[src/rtl/seven_seg_pkg.sv]
// Shared types, constants and hex decode for the seven-segment scanner.
package seven_seg_pkg;

  typedef logic [1:0] state_t;

  localparam state_t IDLE  = 2'd0;
  localparam state_t BLANK = 2'd1;
  localparam state_t DRIVE = 2'd2;

  localparam logic [6:0] SEG_OFF = 7'h7F;
  localparam logic [3:0] AN_OFF  = 4'hF;

  // Active-low cathodes, bit order {g,f,e,d,c,b,a}.
  function automatic logic [6:0] hex_to_seg(input logic [3:0] hex);
    logic [6:0] seg;
    case (hex)
      4'h0:    seg = 7'b1000000;
      4'h1:    seg = 7'b1111001;
      4'h2:    seg = 7'b0100100;
      4'h3:    seg = 7'b0110000;
      4'h4:    seg = 7'b0011001;
      4'h5:    seg = 7'b0010010;
      4'h6:    seg = 7'b0000010;
      4'h7:    seg = 7'b1111000;
      4'h8:    seg = 7'b0000000;
      4'h9:    seg = 7'b0010000;
      4'hA:    seg = 7'b0001000;
      4'hB:    seg = 7'b0000011;
      4'hC:    seg = 7'b1000110;
      4'hD:    seg = 7'b0100001;
      4'hE:    seg = 7'b0000110;
      default: seg = 7'b0001110;
    endcase
    return seg;
  endfunction

endpackage

[src/rtl/seven_seg_scanner_if.sv]
// Value inputs and display pin outputs of the seven-segment scanner.
interface seven_seg_scanner_if;
  logic        enable;
  logic [15:0] value;
  logic [3:0]  dp_in;
  logic [3:0]  an;
  logic [6:0]  seg;
  logic        dp;
  logic [1:0]  digit_idx;

  modport master (
    output enable, value, dp_in,
    input  an, seg, dp, digit_idx
  );

  modport slave (
    input  enable, value, dp_in,
    output an, seg, dp, digit_idx
  );
endinterface

[src/rtl/scan_tick_sync.sv]
// Two-flop synchroniser plus edge flop; tick pulses one cycle per rising edge of async_in.
module scan_tick_sync (
  input  logic clk,
  input  logic reset,
  input  logic async_in,
  output logic tick
);
  logic s1, s2, s3;

  always_ff @(posedge clk or posedge reset) begin
    if (reset) begin
      s1 <= 1'b0;
      s2 <= 1'b0;
      s3 <= 1'b0;
    end else begin
      s1 <= async_in;
      s2 <= s1;
      s3 <= s2;
    end
  end

  assign tick = s2 & ~s3;
endmodule

[src/rtl/seven_seg_scanner.sv]
// Time-multiplexed 4-digit common-anode driver with per-digit blanking.
// Optional LEADING_ZERO_BLANK_EN suppresses leading zero digits 3..1.
module seven_seg_scanner
  import seven_seg_pkg::*;
#(
  parameter int unsigned BLANK_CYCLES = 100
) (
  input  logic               clk_100mHz_in,
  input  logic               reset,
  input  logic               scan_clk_in,
  seven_seg_scanner_if.slave bus
);
  localparam logic [11:0] RELOAD = 12'(BLANK_CYCLES - 1);

  logic        tick;
  logic        advance;
  state_t      state_q, state_d;
  logic [11:0] cnt_q, cnt_d;
  logic [1:0]  idx_q, idx_d;
  logic [15:0] val_q, val_d;
  logic [3:0]  dps_q, dps_d;
  logic [3:0]  an_q, an_d;
  logic [6:0]  seg_q, seg_d;
  logic        dp_q, dp_d;
  logic [3:0]  nib;
  logic        lead_blank;

  scan_tick_sync u_sync (
    .clk      (clk_100mHz_in),
    .reset    (reset),
    .async_in (scan_clk_in),
    .tick     (tick)
  );

  always_comb begin
    state_d = state_q;
    cnt_d   = cnt_q;
    idx_d   = idx_q;
    val_d   = val_q;
    dps_d   = dps_q;
    advance = 1'b0;
    if (!bus.enable) begin
      state_d = IDLE;
      idx_d   = 2'd0;
    end else begin
      case (state_q)
        IDLE: begin
          if (tick) begin
            state_d = BLANK;
            idx_d   = 2'd0;
            cnt_d   = RELOAD;
            val_d   = bus.value;
            dps_d   = bus.dp_in;
          end
        end
        BLANK: begin
          if (tick)               advance = 1'b1;
          else if (cnt_q == '0)   state_d = DRIVE;
          else                    cnt_d   = cnt_q - 12'd1;
        end
        DRIVE:   advance = tick;
        default: state_d = IDLE;
      endcase
      if (advance) begin
        state_d = BLANK;
        idx_d   = idx_q + 2'd1;
        cnt_d   = RELOAD;
        // Snapshot only at the start of a frame so digits never mix two values.
        if (idx_q == 2'd3) begin
          val_d = bus.value;
          dps_d = bus.dp_in;
        end
      end
    end
  end

  always_comb begin
    case (idx_d)
      2'd0:    nib = val_d[3:0];
      2'd1:    nib = val_d[7:4];
      2'd2:    nib = val_d[11:8];
      default: nib = val_d[15:12];
    endcase
  end

`ifdef LEADING_ZERO_BLANK_EN
  always_comb begin
    case (idx_d)
      2'd1:    lead_blank = (val_d[15:4] == 12'h0);
      2'd2:    lead_blank = (val_d[15:8] == 8'h0);
      2'd3:    lead_blank = (val_d[15:12] == 4'h0);
      default: lead_blank = 1'b0;
    endcase
  end
`else
  assign lead_blank = 1'b0;
`endif

  // Outputs are registered from next-state so they change on the same edge as the state.
  always_comb begin
    an_d  = AN_OFF;
    seg_d = SEG_OFF;
    dp_d  = 1'b1;
    if (state_d == DRIVE) begin
      an_d  = ~(4'b0001 << idx_d);
      seg_d = lead_blank ? SEG_OFF : hex_to_seg(nib);
      dp_d  = ~dps_d[idx_d];
    end
  end

  always_ff @(posedge clk_100mHz_in or posedge reset) begin
    if (reset) begin
      state_q <= IDLE;
      cnt_q   <= '0;
      idx_q   <= 2'd0;
      val_q   <= '0;
      dps_q   <= '0;
      an_q    <= AN_OFF;
      seg_q   <= SEG_OFF;
      dp_q    <= 1'b1;
    end else begin
      state_q <= state_d;
      cnt_q   <= cnt_d;
      idx_q   <= idx_d;
      val_q   <= val_d;
      dps_q   <= dps_d;
      an_q    <= an_d;
      seg_q   <= seg_d;
      dp_q    <= dp_d;
    end
  end

  assign bus.an        = an_q;
  assign bus.seg       = seg_q;
  assign bus.dp        = dp_q;
  assign bus.digit_idx = idx_q;
endmodule
[src/flat_wrapper.sv]
// flat-port wrapper written by rule: the top's interface ports become plain ports
module seven_seg_scanner_flat import seven_seg_pkg::*;
#(
  parameter int unsigned BLANK_CYCLES = 100
)
  (clk_100mHz_in, reset, scan_clk_in, bus_enable, bus_value, bus_dp_in, bus_an, bus_seg, bus_dp, bus_digit_idx);
  seven_seg_scanner_if bus_i ();
  input  logic clk_100mHz_in;
  input  logic reset;
  input  logic scan_clk_in;
  input wire logic [$bits(bus_i.enable)-1:0] bus_enable;
  input wire logic [$bits(bus_i.value)-1:0] bus_value;
  input wire logic [$bits(bus_i.dp_in)-1:0] bus_dp_in;
  output wire logic [$bits(bus_i.an)-1:0] bus_an;
  output wire logic [$bits(bus_i.seg)-1:0] bus_seg;
  output wire logic [$bits(bus_i.dp)-1:0] bus_dp;
  output wire logic [$bits(bus_i.digit_idx)-1:0] bus_digit_idx;
  assign bus_i.enable = bus_enable;
  assign bus_i.value = bus_value;
  assign bus_i.dp_in = bus_dp_in;
  assign bus_an = bus_i.an;
  assign bus_seg = bus_i.seg;
  assign bus_dp = bus_i.dp;
  assign bus_digit_idx = bus_i.digit_idx;
  seven_seg_scanner #(.BLANK_CYCLES(BLANK_CYCLES)) u_core (.clk_100mHz_in(clk_100mHz_in), .reset(reset), .scan_clk_in(scan_clk_in), .bus(bus_i));
endmodule
[config.mk]
export PLATFORM = ihp-sg13g2
export DESIGN_NAME = seven_seg_scanner_flat
export DESIGN_NICKNAME = d
export VERILOG_FILES = /design/src/rtl/seven_seg_pkg.sv /design/src/rtl/seven_seg_scanner_if.sv /design/src/rtl/scan_tick_sync.sv /design/src/rtl/seven_seg_scanner.sv /design/src/flat_wrapper.sv
export SDC_FILE = /design/constraint.sdc
export NUM_CORES = 1
export LEC_CHECK = 0
export BUFFER_PORTS_ARGS = -buffer_cell sg13g2_buf_2
export CORE_MARGIN = 18
export CORE_UTILIZATION = 25
export DETAILED_ROUTE_END_ITERATION = 10
export SYNTH_ARGS = -nofsm -noshare
export SYNTH_HDL_FRONTEND = slang
export SYNTH_HIERARCHICAL = 1
export SYNTH_SLANG_ARGS = --single-unit
export TNS_END_PERCENT = 100
[constraint.sdc]
create_clock -name clk_100mHz_in -period 2 [get_ports clk_100mHz_in]
set_input_delay 0.1 -clock clk_100mHz_in [delete_from_list [all_inputs] [get_ports clk_100mHz_in]]
set_output_delay 0.1 -clock clk_100mHz_in [all_outputs]
set_load 0.01 [all_outputs]
* Word-level counts from Yosys, hierarchy flattened
Memories as Yosys holds them, arrays and structs flattened.
Index checks and enable logic that the tools add are counted.
** Operators by class
- Eq/ne operators :: 9
- Multiplexer cells :: 34
- $add $sub $neg :: 2
- Order comparisons :: 1
- Bitwise logic cells :: 4
- Shift-type cells :: 1
- Reduce and logical (&&, ||, !) cells :: 5
** Operators with widths (count)
- $mux 16 :: 5
- $mux 12 :: 4
- $mux 4 :: 6
- $pmux 12 s2 :: 1
- $mux 2 :: 9
- $logic_not 12->1 :: 1
- $pmux 4 s3 :: 1
- $sub 12x1->12 const B :: 1
- $eq 2x2->1 const B :: 4
- $mux 7 :: 1
- $ne 3x3->1 const B :: 2
- $pmux 2 s3 :: 1
- $reduce_and 5->1 :: 1
- $eq 2x1->1 const B :: 2
- $logic_not 2->1 :: 2
- $mux 1 :: 4
- $not 4->4 :: 1
- $shl 1x2->4 const A :: 1
- $lt 2x3->1 const B :: 1
- $ne 3x1->1 const B :: 1
- $reduce_bool 3->1 :: 1
- $add 2x1->2 const B :: 1
- $bmux 1 s2 :: 1
- $not 1->1 :: 2
- other kinds (2) :: 2
** Word-level totals
- Memories kept :: 1
- Input bits :: 24
- Logic and storage cells :: 68
- Register bits :: 51
- Output and inout port bits :: 14
- ROM bits :: 112
** Memories
- (name not given) :: depth 16, bits a word 7, read ports 1, clocked after memory_dff 0, wr ports 0, RTL line seven_seg_pkg.sv:16 : case (hex)

* Logic depth before layout (Yosys ltp)
Gate-level depths: netlist of the first run.
- Depth after elaboration :: 11
- Mapped depth :: 12
- Depth with buffers taken out :: 9

* By module
The synthesis of the first run kept the hierarchy.
** Modules (own cells, without submodules)
- seven_seg_scanner :: cells each 254, instances 1, seq. area each 2351.5 um2, area each 4524.8 um2
- scan_tick_sync :: cells each 5, instances 1, seq. area each 147.0 um2, area each 165.1 um2

* Worst setup path before layout of the first run
No wires, ideal clock.
- Path kind :: register to register
- Start point :: reg u_core.u_sync.s2
- End point :: reg u_core.seg_q[2], in the netlist u_core/bus.seg[2]
- Cell stages (with the launch flop) :: 13
- Buffers on the path :: 3
- Required time :: 1862 ps
- Setup time :: 138 ps
- Data arrival time :: 1565 ps
- Clock period less this slack :: 1703 ps
- Path slack :: 297 ps
- Cells stage by stage :: dfrbpq_1 > nor2b_2 > buf_8 > nand3b_1 > a21o_2 > nand2_2 > buf_8 > mux4_1 > a221oi_1 > buf_2 > nor2b_1 > a21oi_1 > a221oi_1
** On the way
- Word-level cells in the longest chain between the ends :: 10
- Elaborated cells on any way between the ends :: 25
- Those cells by class :: 3 x eq/ne; 19 x mux; 1 x bitwise; 1 x reduce/logical; 1 x memory
** Ends and longest elaborated chain
- from (decl) :: RTL line scan_tick_sync.sv:8 : logic s1, s2, s3;
- from (signal assigned) :: RTL line scan_tick_sync.sv:13 : s2 <= 1'b0;
- from (signal assigned) :: RTL line scan_tick_sync.sv:17 : s2 <= s1;
- $and 1x1->1 * :: RTL line scan_tick_sync.sv:22 : assign tick = s2 & ~s3;
- named net u_core.tick :: RTL line seven_seg_scanner.sv:15 : logic tick;
- $mux 1 :: RTL line seven_seg_scanner.sv:57 : if (tick) advance = 1'b1;
- $pmux 1 s2 :: RTL line seven_seg_scanner.sv:46 : case (state_q)
- $mux 1 :: RTL line seven_seg_scanner.sv:42 : if (!bus.enable) begin
- $mux 2 :: RTL line seven_seg_scanner.sv:64 : if (advance) begin
- $mux 2 :: RTL line seven_seg_scanner.sv:42
- $eq 2x2->1, or another cell as far along :: RTL line seven_seg_scanner.sv:78 : case (idx_d)
- $pmux 4 s3 :: RTL line seven_seg_scanner.sv:78
- $mem_v2 16x7
- $mux 7 * :: RTL line seven_seg_scanner.sv:104 : if (state_d == DRIVE) begin
- to (signal assigned) :: RTL line seven_seg_scanner.sv:128 : seg_q <= seg_d;
- to (decl) :: RTL line seven_seg_scanner.sv:23 : logic [6:0] seg_q, seg_d;
Mark *: on every way through the listed nets, which the timed path passes. The rest lies on a longest branch. The select of a mux whose other input is x is not followed.
A chain may end at the register's enable or synchronous reset.

* Final worst setup path of the first run
- Start point :: reg u_core.idx_q[0], in the netlist u_core/bus.digit_idx[0]
- End point :: reg u_core.seg_q[2], in the netlist u_core/bus.seg[2]
** On the way
- Word-level cells in the longest chain between the ends :: 8
- Elaborated cells on any way between the ends :: 15
- Those cells by class :: 1 x add/sub; 3 x eq/ne; 9 x mux; 1 x reduce/logical; 1 x memory
** Ends and longest elaborated chain
- from (decl) :: RTL line seven_seg_scanner.sv:19 : logic [1:0] idx_q, idx_d;
- from (signal assigned) :: RTL line seven_seg_scanner.sv:124 : idx_q <= idx_d;
- branches (longest 5 deep; another with $add 2x1->2)
- $pmux 4 s3 * :: RTL line seven_seg_scanner.sv:78
- $mem_v2 16x7 *
- $mux 7 * :: RTL line seven_seg_scanner.sv:104
Mark *: on every way between the ends.

==> results of run 1 <==
==> metrics by stage <==
stage          instances  util, %
3_3_place_gp         313     28.2
6_report             343     30.0
2_1_floorplan        259        -
4_1_cts              328     29.1
3_5_place_dp         313     28.2
5_1_grt              343     30.0
==> registers in the layout, indices dropped and copies added, names as in the netlist <==
register and flops:
u_core/u_sync/s2 1, u_core/cnt_q 12, u_core/bus.an 4, u_core/bus.digit_idx 2, u_core/u_sync/s1 1, u_core/state_q 2, u_core/u_sync/s3 1, u_core/dps_q 4
u_core/bus.seg 7, u_core/val_q 16, u_core/bus.dp 1
==> layer usage <==
metal	global-route usage, %	up-vias
Metal5	0	-
Metal4	0	0
Metal3	6.36	51
Metal2	9.70	964
Metal1	-	1107
==> how the worst max path moves through the flow <==
stage,startpoint,end,slack (ns)
2_1_floorplan,u_core/u_sync/s2$_DFF_PP0_,u_core/bus.seg[2]$_DFF_PP1_,0.30
3_3_place_gp,u_core/u_sync/s2$_DFF_PP0_,u_core/bus.seg[2]$_DFF_PP1_,0.13
3_5_place_dp,u_core/u_sync/s2$_DFF_PP0_,u_core/bus.seg[2]$_DFF_PP1_,0.06
4_1_cts,u_core/u_sync/s2$_DFF_PP0_,u_core/bus.seg[2]$_DFF_PP1_,0.02
5_1_grt,u_core/u_sync/s2$_DFF_PP0_,u_core/bus.seg[0]$_DFF_PP1_,0.0004
6_report,u_core/bus.digit_idx[0]$_DFF_PP0_,u_core/bus.seg[2]$_DFF_PP1_,0.13
==> cell usage in the layout, fill, tap and decap left out, types with 3 or more instances in the layout <==
cell type and n:
buf_2 45, a22oi_1 7, nor2b_1 9, buf_1 32, nand3_1 8, nand3b_1 4, buf_4 11, mux4_1 4
a221oi_1 9, nand2_1 23, nor2_1 12, a21oi_1 16, and2_1 8, nand2_2 3, o21ai_1 25, mux2_1 16
nand2b_1 10, dfrbpq_1 51, nor3_1 4, a21o_1 3, nor2b_2 3, inv_1 29
==> cell type report <==
type	instances	area, um2
clock buffer	9	131
clock inverter	5	27.2
fill	1210	12600
inverter	24	131
multi-input combinational	173	1910
sequential	51	2500
timing repair buffer	81	709
==> logic make-up after synthesis <==
group	synth area share, %
DFF	53.3
AOI/OAI and AO/OA	13.5
muxes	9.44
xor gates and xnor gates	0.309
buffers and inverters	6.04
and+or+nand+nor	17.5
==> power breakdown <==
part / switching, mW / internal, mW
Combinational: 0.175 / 0.176
Clock: 0.223 / 0.173
Sequential: 0.0507 / 1.54
Total: 0.449 / 1.89
==> worst register-to-register path, stage by stage, from the launching register on <==
cell      delay [ns]
dfrbpq_1        0.25
nand2_2         0.13
or3_2           0.22
nand2_2         0.10
buf_2           0.11
mux4_1          0.22
a221oi_1        0.16
buf_2           0.15
nor2b_1         0.15
a21oi_1         0.07
a221oi_1        0.17
==> timing repair <==
action	in CTS	in global routing
setup endpoints to repair	0	7
hold buffers	1	0
resized for setup	0	6
hold endpoints to repair	1	0
setup buffers	0	15
==> results.tsv, run 1 <==
metric	value	unit
period_share	93.5	%
route.metal4.wl	257	um
path_buf_inv	2	
r2r_end	u_core/bus.seg[2]$_DFF_PP1_	
cts_root_buffer	buf_4	
nWellTaps	0	
wl_metal3	4.05	mm
max_freq	535	MHz
place_congestion	0.480	
rr_startpoint	u_core/bus.digit_idx[0]$_DFF_PP0_	
drtAntennaViolNets	0	
slowest_stage	dfrbpq_1	
ys.flop_type	dfrbpq_1	
grt_usage	3.92	%
synth_common_cells	dfrbpq_1 (51), o21ai_1 (25), inv_1 (24)	
synth_nets	283	
vdd_drop_max	2870	uV
rsz0062_at_grt	no	
yosysTopAreaCell	dfrbpq_1	
die_area	29900	um2
holdCritPathClass	primary input to flip-flop	
syn_to_final_growth	15.3	%
leakagePower	813	nW
critical_path_class	flip-flop to flip-flop	
critPathLaunchType	flip-flop	
rows	35	
place_area	5080	um2
antenna_found_initial	0	
dieHeight	173	um
syn-instance-count	259	
initial_core_util	26.0	%
wl_metal2	4.42	mm
yosysWarnings	5	
diodes	0	
setup_viol	0	
path_cells	nand2_2 -> or3_2 -> nand2_2 -> buf_2 -> mux4_1 -> a221oi_1 -> buf_2 -> nor2b_1 -> a21oi_1 -> a221oi_1	
grt_max_degree	9	
first_iter_violations	127	
clk_path_buf_depth	2	
cts_tree	done	
slew_headroom	88.5	%
cp_max_fo	7	
arrival	1.96	ns
totalWireLength	8.73	mm
holdPathEnd	u_core/val_q[11]$_DFF_PP0_	
avgSynthCellArea	18.1	um2
stdcell_area	5410	um2
p_per_area	433	nW/um2
fin_ws	0.130	ns
min_path_cells	3	
vias_per_cell	6.19	
period_needed	1.87	ns
setup-tns-final	0	ns
hold_viol	0	
status	complete, no violations	
drv_slew	0	
post-place-ws	0.0554	ns
insertion_delay	0.24	ns
port_buffers	37	
hp-start	bus_value[11]	
drv_cap	0	
overflow	0	
grt_pass1_wl	13.3	mm
numCtsBuffers	9	
cp.depth	10	
yosysMostFrequentCell	dfrbpq_1	
worstRegToRegCells	10	
required	2.09	ns
top_layer_used	Metal4	
synth_top_area_share	53.3	%
slowest_delay	0.25	ns
h-tree-depth	3	
cts_sinks	51	
final_nets	364	
ios	38	
yosysUniqueCellTypes	31	
drv_fanout	0	
ys_ff_latch	51	
route.detailed.drc	0	
drt_first_pass_iters	4	
rrSetupSlack	0.13	ns
hold_ws	0.0521	ns
tightest_slew	0.288	ns
grt_pass1_vias	2152	
path_clk_slew	0.06	ns
end_kind	flip-flop	
die_w	173	um
synthTopCellsByArea	dfrbpq_1 (53%), mux2_1 (6.2%), o21ai_1 (4.8%), nand2_1 (3.6%), mux4_1 (3.2%)	
avgRoutedWirePerCell	25.4	um
cp_top_family	simple AND/OR/NAND/NOR gates	
core	18000	um2
synth.cell_area	4690	um2
power	2.34	mW
ys_seq_area_share	53.3	%
fin_skew	0.0118	ns
dpl.hpwl	6.69	mm
vias	2122	
drive_above_1_share	19.2	%
(Power assumes the default switching activity.)
==> run 2, diff against run 1 <==
BUFFER_PORTS_ARGS = unset   (was -buffer_cell sg13g2_buf_2)
DONT_BUFFER_PORTS = 1   (was unset)
==> run 2 against run 1 <==
  * Maximum frequency shrank 1.2%
  * Clock power is essentially flat
  * Global-route usage is the same
  * Non-clock buffer count shrank 32
  * Die area is the same
  * Largest power group unchanged
==> results.tsv, run 2 (synthesis gave the netlist of run 1 again) <==
metric	value	unit	change
place_congestion	0.487		+1.4%
syn_to_final_growth	12.1	%	
dieHeight	173	um	unchanged
rrSetupSlack	0.11	ns	-0.02 ns
nWellTaps	0		unchanged
worstRegToRegCells	11		+1
cts_root_buffer	buf_4		
clk_path_buf_depth	2		unchanged
rr_startpoint	u_core/u_sync/s2$_DFF_PP0_		
grt_pass1_wl	13.3	mm	about the same
drt_first_pass_iters	4		unchanged
ios	38		unchanged
wl_metal2	4.22	mm	-4.5%
insertion_delay	0.24	ns	about the same
power	2.32	mW	-0.71%
largest_reg_flops	16		unchanged
p_int	1.89	mW	-0.24%
core	18000	um2	unchanged
dp.cells	275		-12%
layout_commonest_cell	dfrbpq_1		
totalWireLength	8.51	mm	-2.5%
arrival	1.99	ns	+0.03 ns
port_buffers	0		-100%
numCtsBuffers	9		unchanged
min_path_cells	1		-2
h-tree-depth	3		unchanged
final_cell_mix	dfrbpq_1 (51), inv_1 (29), buf_1 (26), o21ai_1 (25), nand2_1 (23)		
grt_pass1_vias	2109		-2.0%
cts_sinks	51		unchanged
critical_path_class	flip-flop to flip-flop		
antenna_found_initial	0		unchanged
drv_fanout	0		unchanged
cp_max_fo	8		+1
drv_cap	0		unchanged
dpl.hpwl	6.54	mm	-2.2%
r2r_end	u_core/bus.seg[5]$_DFF_PP1_		
wl_metal3	4.09	mm	+1.0%
period_share	94.6	%	+1.1 points
grt_usage	3.92	%	unchanged
initial_core_util	26.0	%	unchanged
tightest_slew	0.293	ns	+0.00493 ns
vdd_drop_max	2110	uV	-27%
final_nets	332		-8.8%
diodes	0		unchanged
power_frac_seq	68.4	%	+0.4 points
route.detailed.drc	0		unchanged
fillCellCount	1207		-0.25%
drtAntennaViolNets	0		unchanged
power_switching	0.437	mW	-2.7%
p_sw_share	18.8	%	-0.38 points
holdPathEnd	u_core/dps_q[1]$_DFF_PP0_		
hold_viol	0		unchanged
die_area	29900	um2	unchanged
path_clk_slew	0.05	ns	about the same
rows	35		unchanged
hp-start	bus_dp_in[1]		
comb_power_share	14.5	%	-0.5 points
max_freq	528	MHz	-1.2%
drv_slew	0		unchanged
grt_max_degree	9		unchanged
die_w	173	um	unchanged
cts_tree	done		
vias	2033		-4.2%
end_kind	flip-flop		
required	2.10	ns	about the same
p_per_area	442	nW/um2	+2.2%
critPathLaunchType	flip-flop		
startpoint	u_core/u_sync/s2$_DFF_PP0_		
power_frac_clock	17.0	%	about the same
status	complete, no violations		
regMostFlops	u_core/val_q		
leakagePower	823	nW	+1.2%
period_needed	1.89	ns	+0.0227 ns
drive_above_1_share	6.75	%	-12 points
avgRoutedWirePerCell	27.4	um	+7.6%
final_cells	311		-9.3%
fin_skew	0.00825	ns	-0.00354 ns
setup_viol	0		unchanged
slew_headroom	88.3	%	-0.20 points
first_iter_violations	112		-12%
fin_ws	0.107	ns	-0.0227 ns
route.metal4.wl	199	um	-23%
post-place-ws	0.0346	ns	-0.0207 ns
holdCritPathClass	primary input to flip-flop		
vias_per_cell	6.54		+5.7%
overflow	0		unchanged
==> run 2: power groups by stage <==
stage	sequential [mW]	combinational [mW]	clock, mW
6_report	1.59	0.338	0.396
5_1_grt	1.60	0.374	0.445
4_1_cts	1.59	0.323	0.408
3_5_place_dp	1.61	0.302	0
3_3_place_gp	1.61	0.294	0
2_1_floorplan	1.60	0.251	0
==> run 2: cell type report <==
| type | count | area (um2) | share of cell area, % |
|---|---|---|---|
| inverters | 24 | 131 | 2.49 |
| clock inverters | 5 | 27.2 | 0.518 |
| multi-input cells | 173 | 1910 | 36.4 |
| flip-flops and latches | 51 | 2500 | 47.5 |
| repair buffers | 49 | 557 | 10.6 |
| clock buffers | 9 | 131 | 2.49 |
==> run 2: through the flow <==
stage / util, % / TNS [ns] / hold WS, ns / cell area [um2]
floorplan: - / 0 / 0.132 / 4690
detailed placement: 26.3 / 0 / 0.133 / 4740
global placement: 26.3 / 0 / 0.133 / 4740
finish: 29.1 / 0 / 0.0319 / 5260
CTS: 28.4 / 0 / 0.00337 / 5120
global route: 29.1 / -0.0249 / 0.00111 / 5260
==> run 2: metal layers <==
layer   share of wire (%)  up-vias  GRT usage [%]
Metal4                2.3        0              0
Metal3                 48       51           6.42
Metal2                 50      934           9.62
Metal5                  0        -              0
Metal1                  -     1048              -
==> run 2: critical path: stages (launching register included) <==
cell      delay, ns
dfrbpq_1       0.19
nor2b_2        0.13
buf_1          0.18
nand3b_1       0.15
o21ai_1        0.12
nand3_1        0.22
a22oi_1        0.20
a221oi_1       0.08
buf_2          0.14
nor2b_2        0.12
o21ai_1        0.08
a221oi_1       0.15
==> run 2: worst max path at each step <==
stage,end,slack (ns),cells after the start
floorplan,u_core/bus.seg[2]$_DFF_PP1_,0.30,12
global placement,u_core/bus.seg[2]$_DFF_PP1_,0.12,11
detailed placement,u_core/bus.seg[2]$_DFF_PP1_,0.03,11
CTS,u_core/bus.seg[2]$_DFF_PP1_,0.01,11
global route,u_core/bus.seg[6]$_DFF_PP1_,-0.02,11
finish,u_core/bus.seg[5]$_DFF_PP1_,0.11,11
==> run 2: what timing repair did <==
item                       in CTS  in global routing
gates resized for setup         0                  5
setup buffers                   0                  2
setup endpoints to repair       0                  7
hold buffers                   14                  6
hold endpoints to repair       19                  6
==> run 3, diff against run 2 <==
HOLD_SLACK_MARGIN = 0.06   (was unset)
clock period = 1.7 ns   (was 2 ns; I/O delays follow)
==> run 3 against run 2 <==
  * The run now ends with setup timing unresolved
  * Register-to-register slack got worse by 0.24 ns
  * Critical path depth decreased by 1
  * Clock-buffer cell count unchanged
  * Maximum frequency increased by 3.2%
  * Highest routed layer unchanged
  * Critical endpoint unchanged
  * First-iteration DRC count increased by 4.5%
  * Clock skew decreased by 0.0040 ns
  * Sequential cell count unchanged
  * Non-clock buffer count increased by 46
  * Sequential power increased by 18%
==> results.tsv, run 3 (synthesis gave the netlist of run 1 again) <==
metric	value	unit	change
vdd_drop_max	3390	uV	+61%
tightest_slew	0.275	ns	-0.0184 ns
final_nets	378		+14%
avgRoutedWirePerCell	25.6	um	-6.3%
nWellTaps	0		unchanged
initial_core_util	26.0	%	unchanged
holdCritPathClass	primary input to async pin		
antenna_found_initial	0		unchanged
largest_reg_flops	16		unchanged
period_share	108	%	+13 points
rsz0062_at_grt	yes		
die_w	173	um	unchanged
required	1.80	ns	-0.30 ns
cts_tree	done		
hold_viol	0		unchanged
dieHeight	173	um	unchanged
place_area	5000	um2	+5.6%
first_iter_violations	117		+4.5%
port_buffers	0		unchanged
rr_startpoint	u_core/u_sync/s2$_DFF_PP0_		
post-place-ws	-0.126	ns	-0.161 ns
overflow	0		unchanged
totalWireLength	9.15	mm	+7.5%
fin_util	31.5	%	+2.4 points
arrival	1.94	ns	-0.05 ns
drtAntennaViolNets	0		unchanged
path_clk_slew	0.05	ns	about the same
core	18000	um2	unchanged
setup_viol	7		+7
drv_fanout	0		unchanged
clk_path_buf_depth	2		unchanged
status	finished, violations left		
regMostFlops	u_core/val_q		
hold_ws	0.0660	ns	+0.0340 ns
max_freq	545	MHz	+3.2%
die_area	29900	um2	unchanged
drive_above_1_share	10.1	%	+3.3 points
drv_cap	0		unchanged
ios	38		unchanged
grt_pass1_vias	2315		+9.8%
numCtsBuffers	9		unchanged
vias	2214		+8.9%
fin_skew	0.00426	ns	-0.00399 ns
critPathLaunchType	flip-flop		
final_cells	357		+15%
dp.cells	307		+12%
dpl.hpwl	6.92	mm	+5.7%
rows	35		unchanged
p_per_area	495	nW/um2	+12%
end_kind	flip-flop		
failed_checks	setup timing		
route.detailed.drc	0		unchanged
cp_max_fo	6		-2
h-tree-depth	3		unchanged
syn_to_final_growth	21.2	%	
final_cell_mix	buf_1 (57), dfrbpq_1 (51), inv_1 (29), o21ai_1 (25), dlygate4sd3_1 (23)		
grt_pass1_wl	14.6	mm	+9.7%
rrSetupSlack	-0.13	ns	-0.24 ns
leakagePower	798	nW	-3.0%
cts_sinks	51		unchanged
worstRegToRegCells	10		-1
slew_headroom	89.1	%	+0.74 points
insertion_delay	0.24	ns	about the same
place_congestion	0.494		+1.5%
period_needed	1.83	ns	-0.0593 ns
layout_commonest_cell	buf_1		
drt_first_pass_iters	4		unchanged
vias_per_cell	6.20		-5.1%
cts_root_buffer	buf_4		
critical_path_class	flip-flop to flip-flop		
stdcell_area	5680	um2	+8.1%
fin_ws	-0.133	ns	-0.241 ns
drv_slew	0		unchanged
grt_max_degree	9		unchanged
r2r_end	u_core/bus.seg[5]$_DFF_PP1_		
grt_usage	4.29	%	+0.37 points
diodes	0		unchanged
run 3: final cells by class:
type / count / area [um2]
clock buffer: 9 / 131
inverter: 24 / 131
timing repair buffer: 95 / 974
clock inverter: 5 / 27.2
sequential: 51 / 2500
multi-input combinational: 173 / 1920
fill: 1204 / 12400
run 3: routing by layer:
metal	wire length (um)	track usage, %	vias up	part of all wire (%)
Metal3	4190	6.82	44	46
Metal1	-	-	1136	-
Metal2	4770	10.7	1034	52
Metal5	0	0	-	0
Metal4	186	0.0746	0	2.0
run 3: how the worst max path moves through the flow:
| stage | end | start | cells after the start | slack, ns |
|---|---|---|---|---|
| final | u_core/bus.seg[5]$_DFF_PP1_ | u_core/u_sync/s2$_DFF_PP0_ | 10 | -0.13 |
| after global routing | u_core/bus.seg[3]$_DFF_PP1_ | u_core/u_sync/s2$_DFF_PP0_ | 13 | -0.27 |
| after CTS | u_core/bus.seg[3]$_DFF_PP1_ | u_core/u_sync/s2$_DFF_PP0_ | 12 | -0.13 |
| after detailed placement | u_core/bus.seg[3]$_DFF_PP1_ | u_core/u_sync/s2$_DFF_PP0_ | 12 | -0.13 |
| after global placement | u_core/bus.seg[2]$_DFF_PP1_ | u_core/u_sync/s2$_DFF_PP0_ | 11 | -0.05 |
| after floorplan | u_core/bus.seg[2]$_DFF_PP1_ | u_core/u_sync/s2$_DFF_PP0_ | 12 | 0.008 |
run 3: power breakdown:
group	switching (mW)	internal, mW
clock network	0.258	0.204
registers	0.0594	1.81
logic	0.219	0.257
total	0.537	2.27
run 3: metrics by stage:
step / total power [mW] / TNS (ns)
floorplan: 2.18 / 0
global placement: 2.28 / -0.140
global route: 2.92 / -1.67
finish: 2.81 / -0.773
CTS: 2.81 / -0.748
detailed placement: 2.29 / -0.625
run 3: critical path, stage by stage (launching register included):
cell	delay (ns)
dfrbpq_1	0.19
nor2b_2	0.12
nand3b_1	0.13
a21o_2	0.17
nand2_2	0.08
buf_2	0.11
mux4_1	0.23
a221oi_1	0.22
nor2b_2	0.22
o21ai_1	0.10
a221oi_1	0.13
run 3: repair_timing:
item                       4_1_cts  5_1_grt
hold buffers                    23        0
setup buffers                   10        4
pin swaps                        7        6
resized for setup                5        1
gates cloned                     0        0
hold endpoints to repair        32        0
setup endpoints to repair        7        7
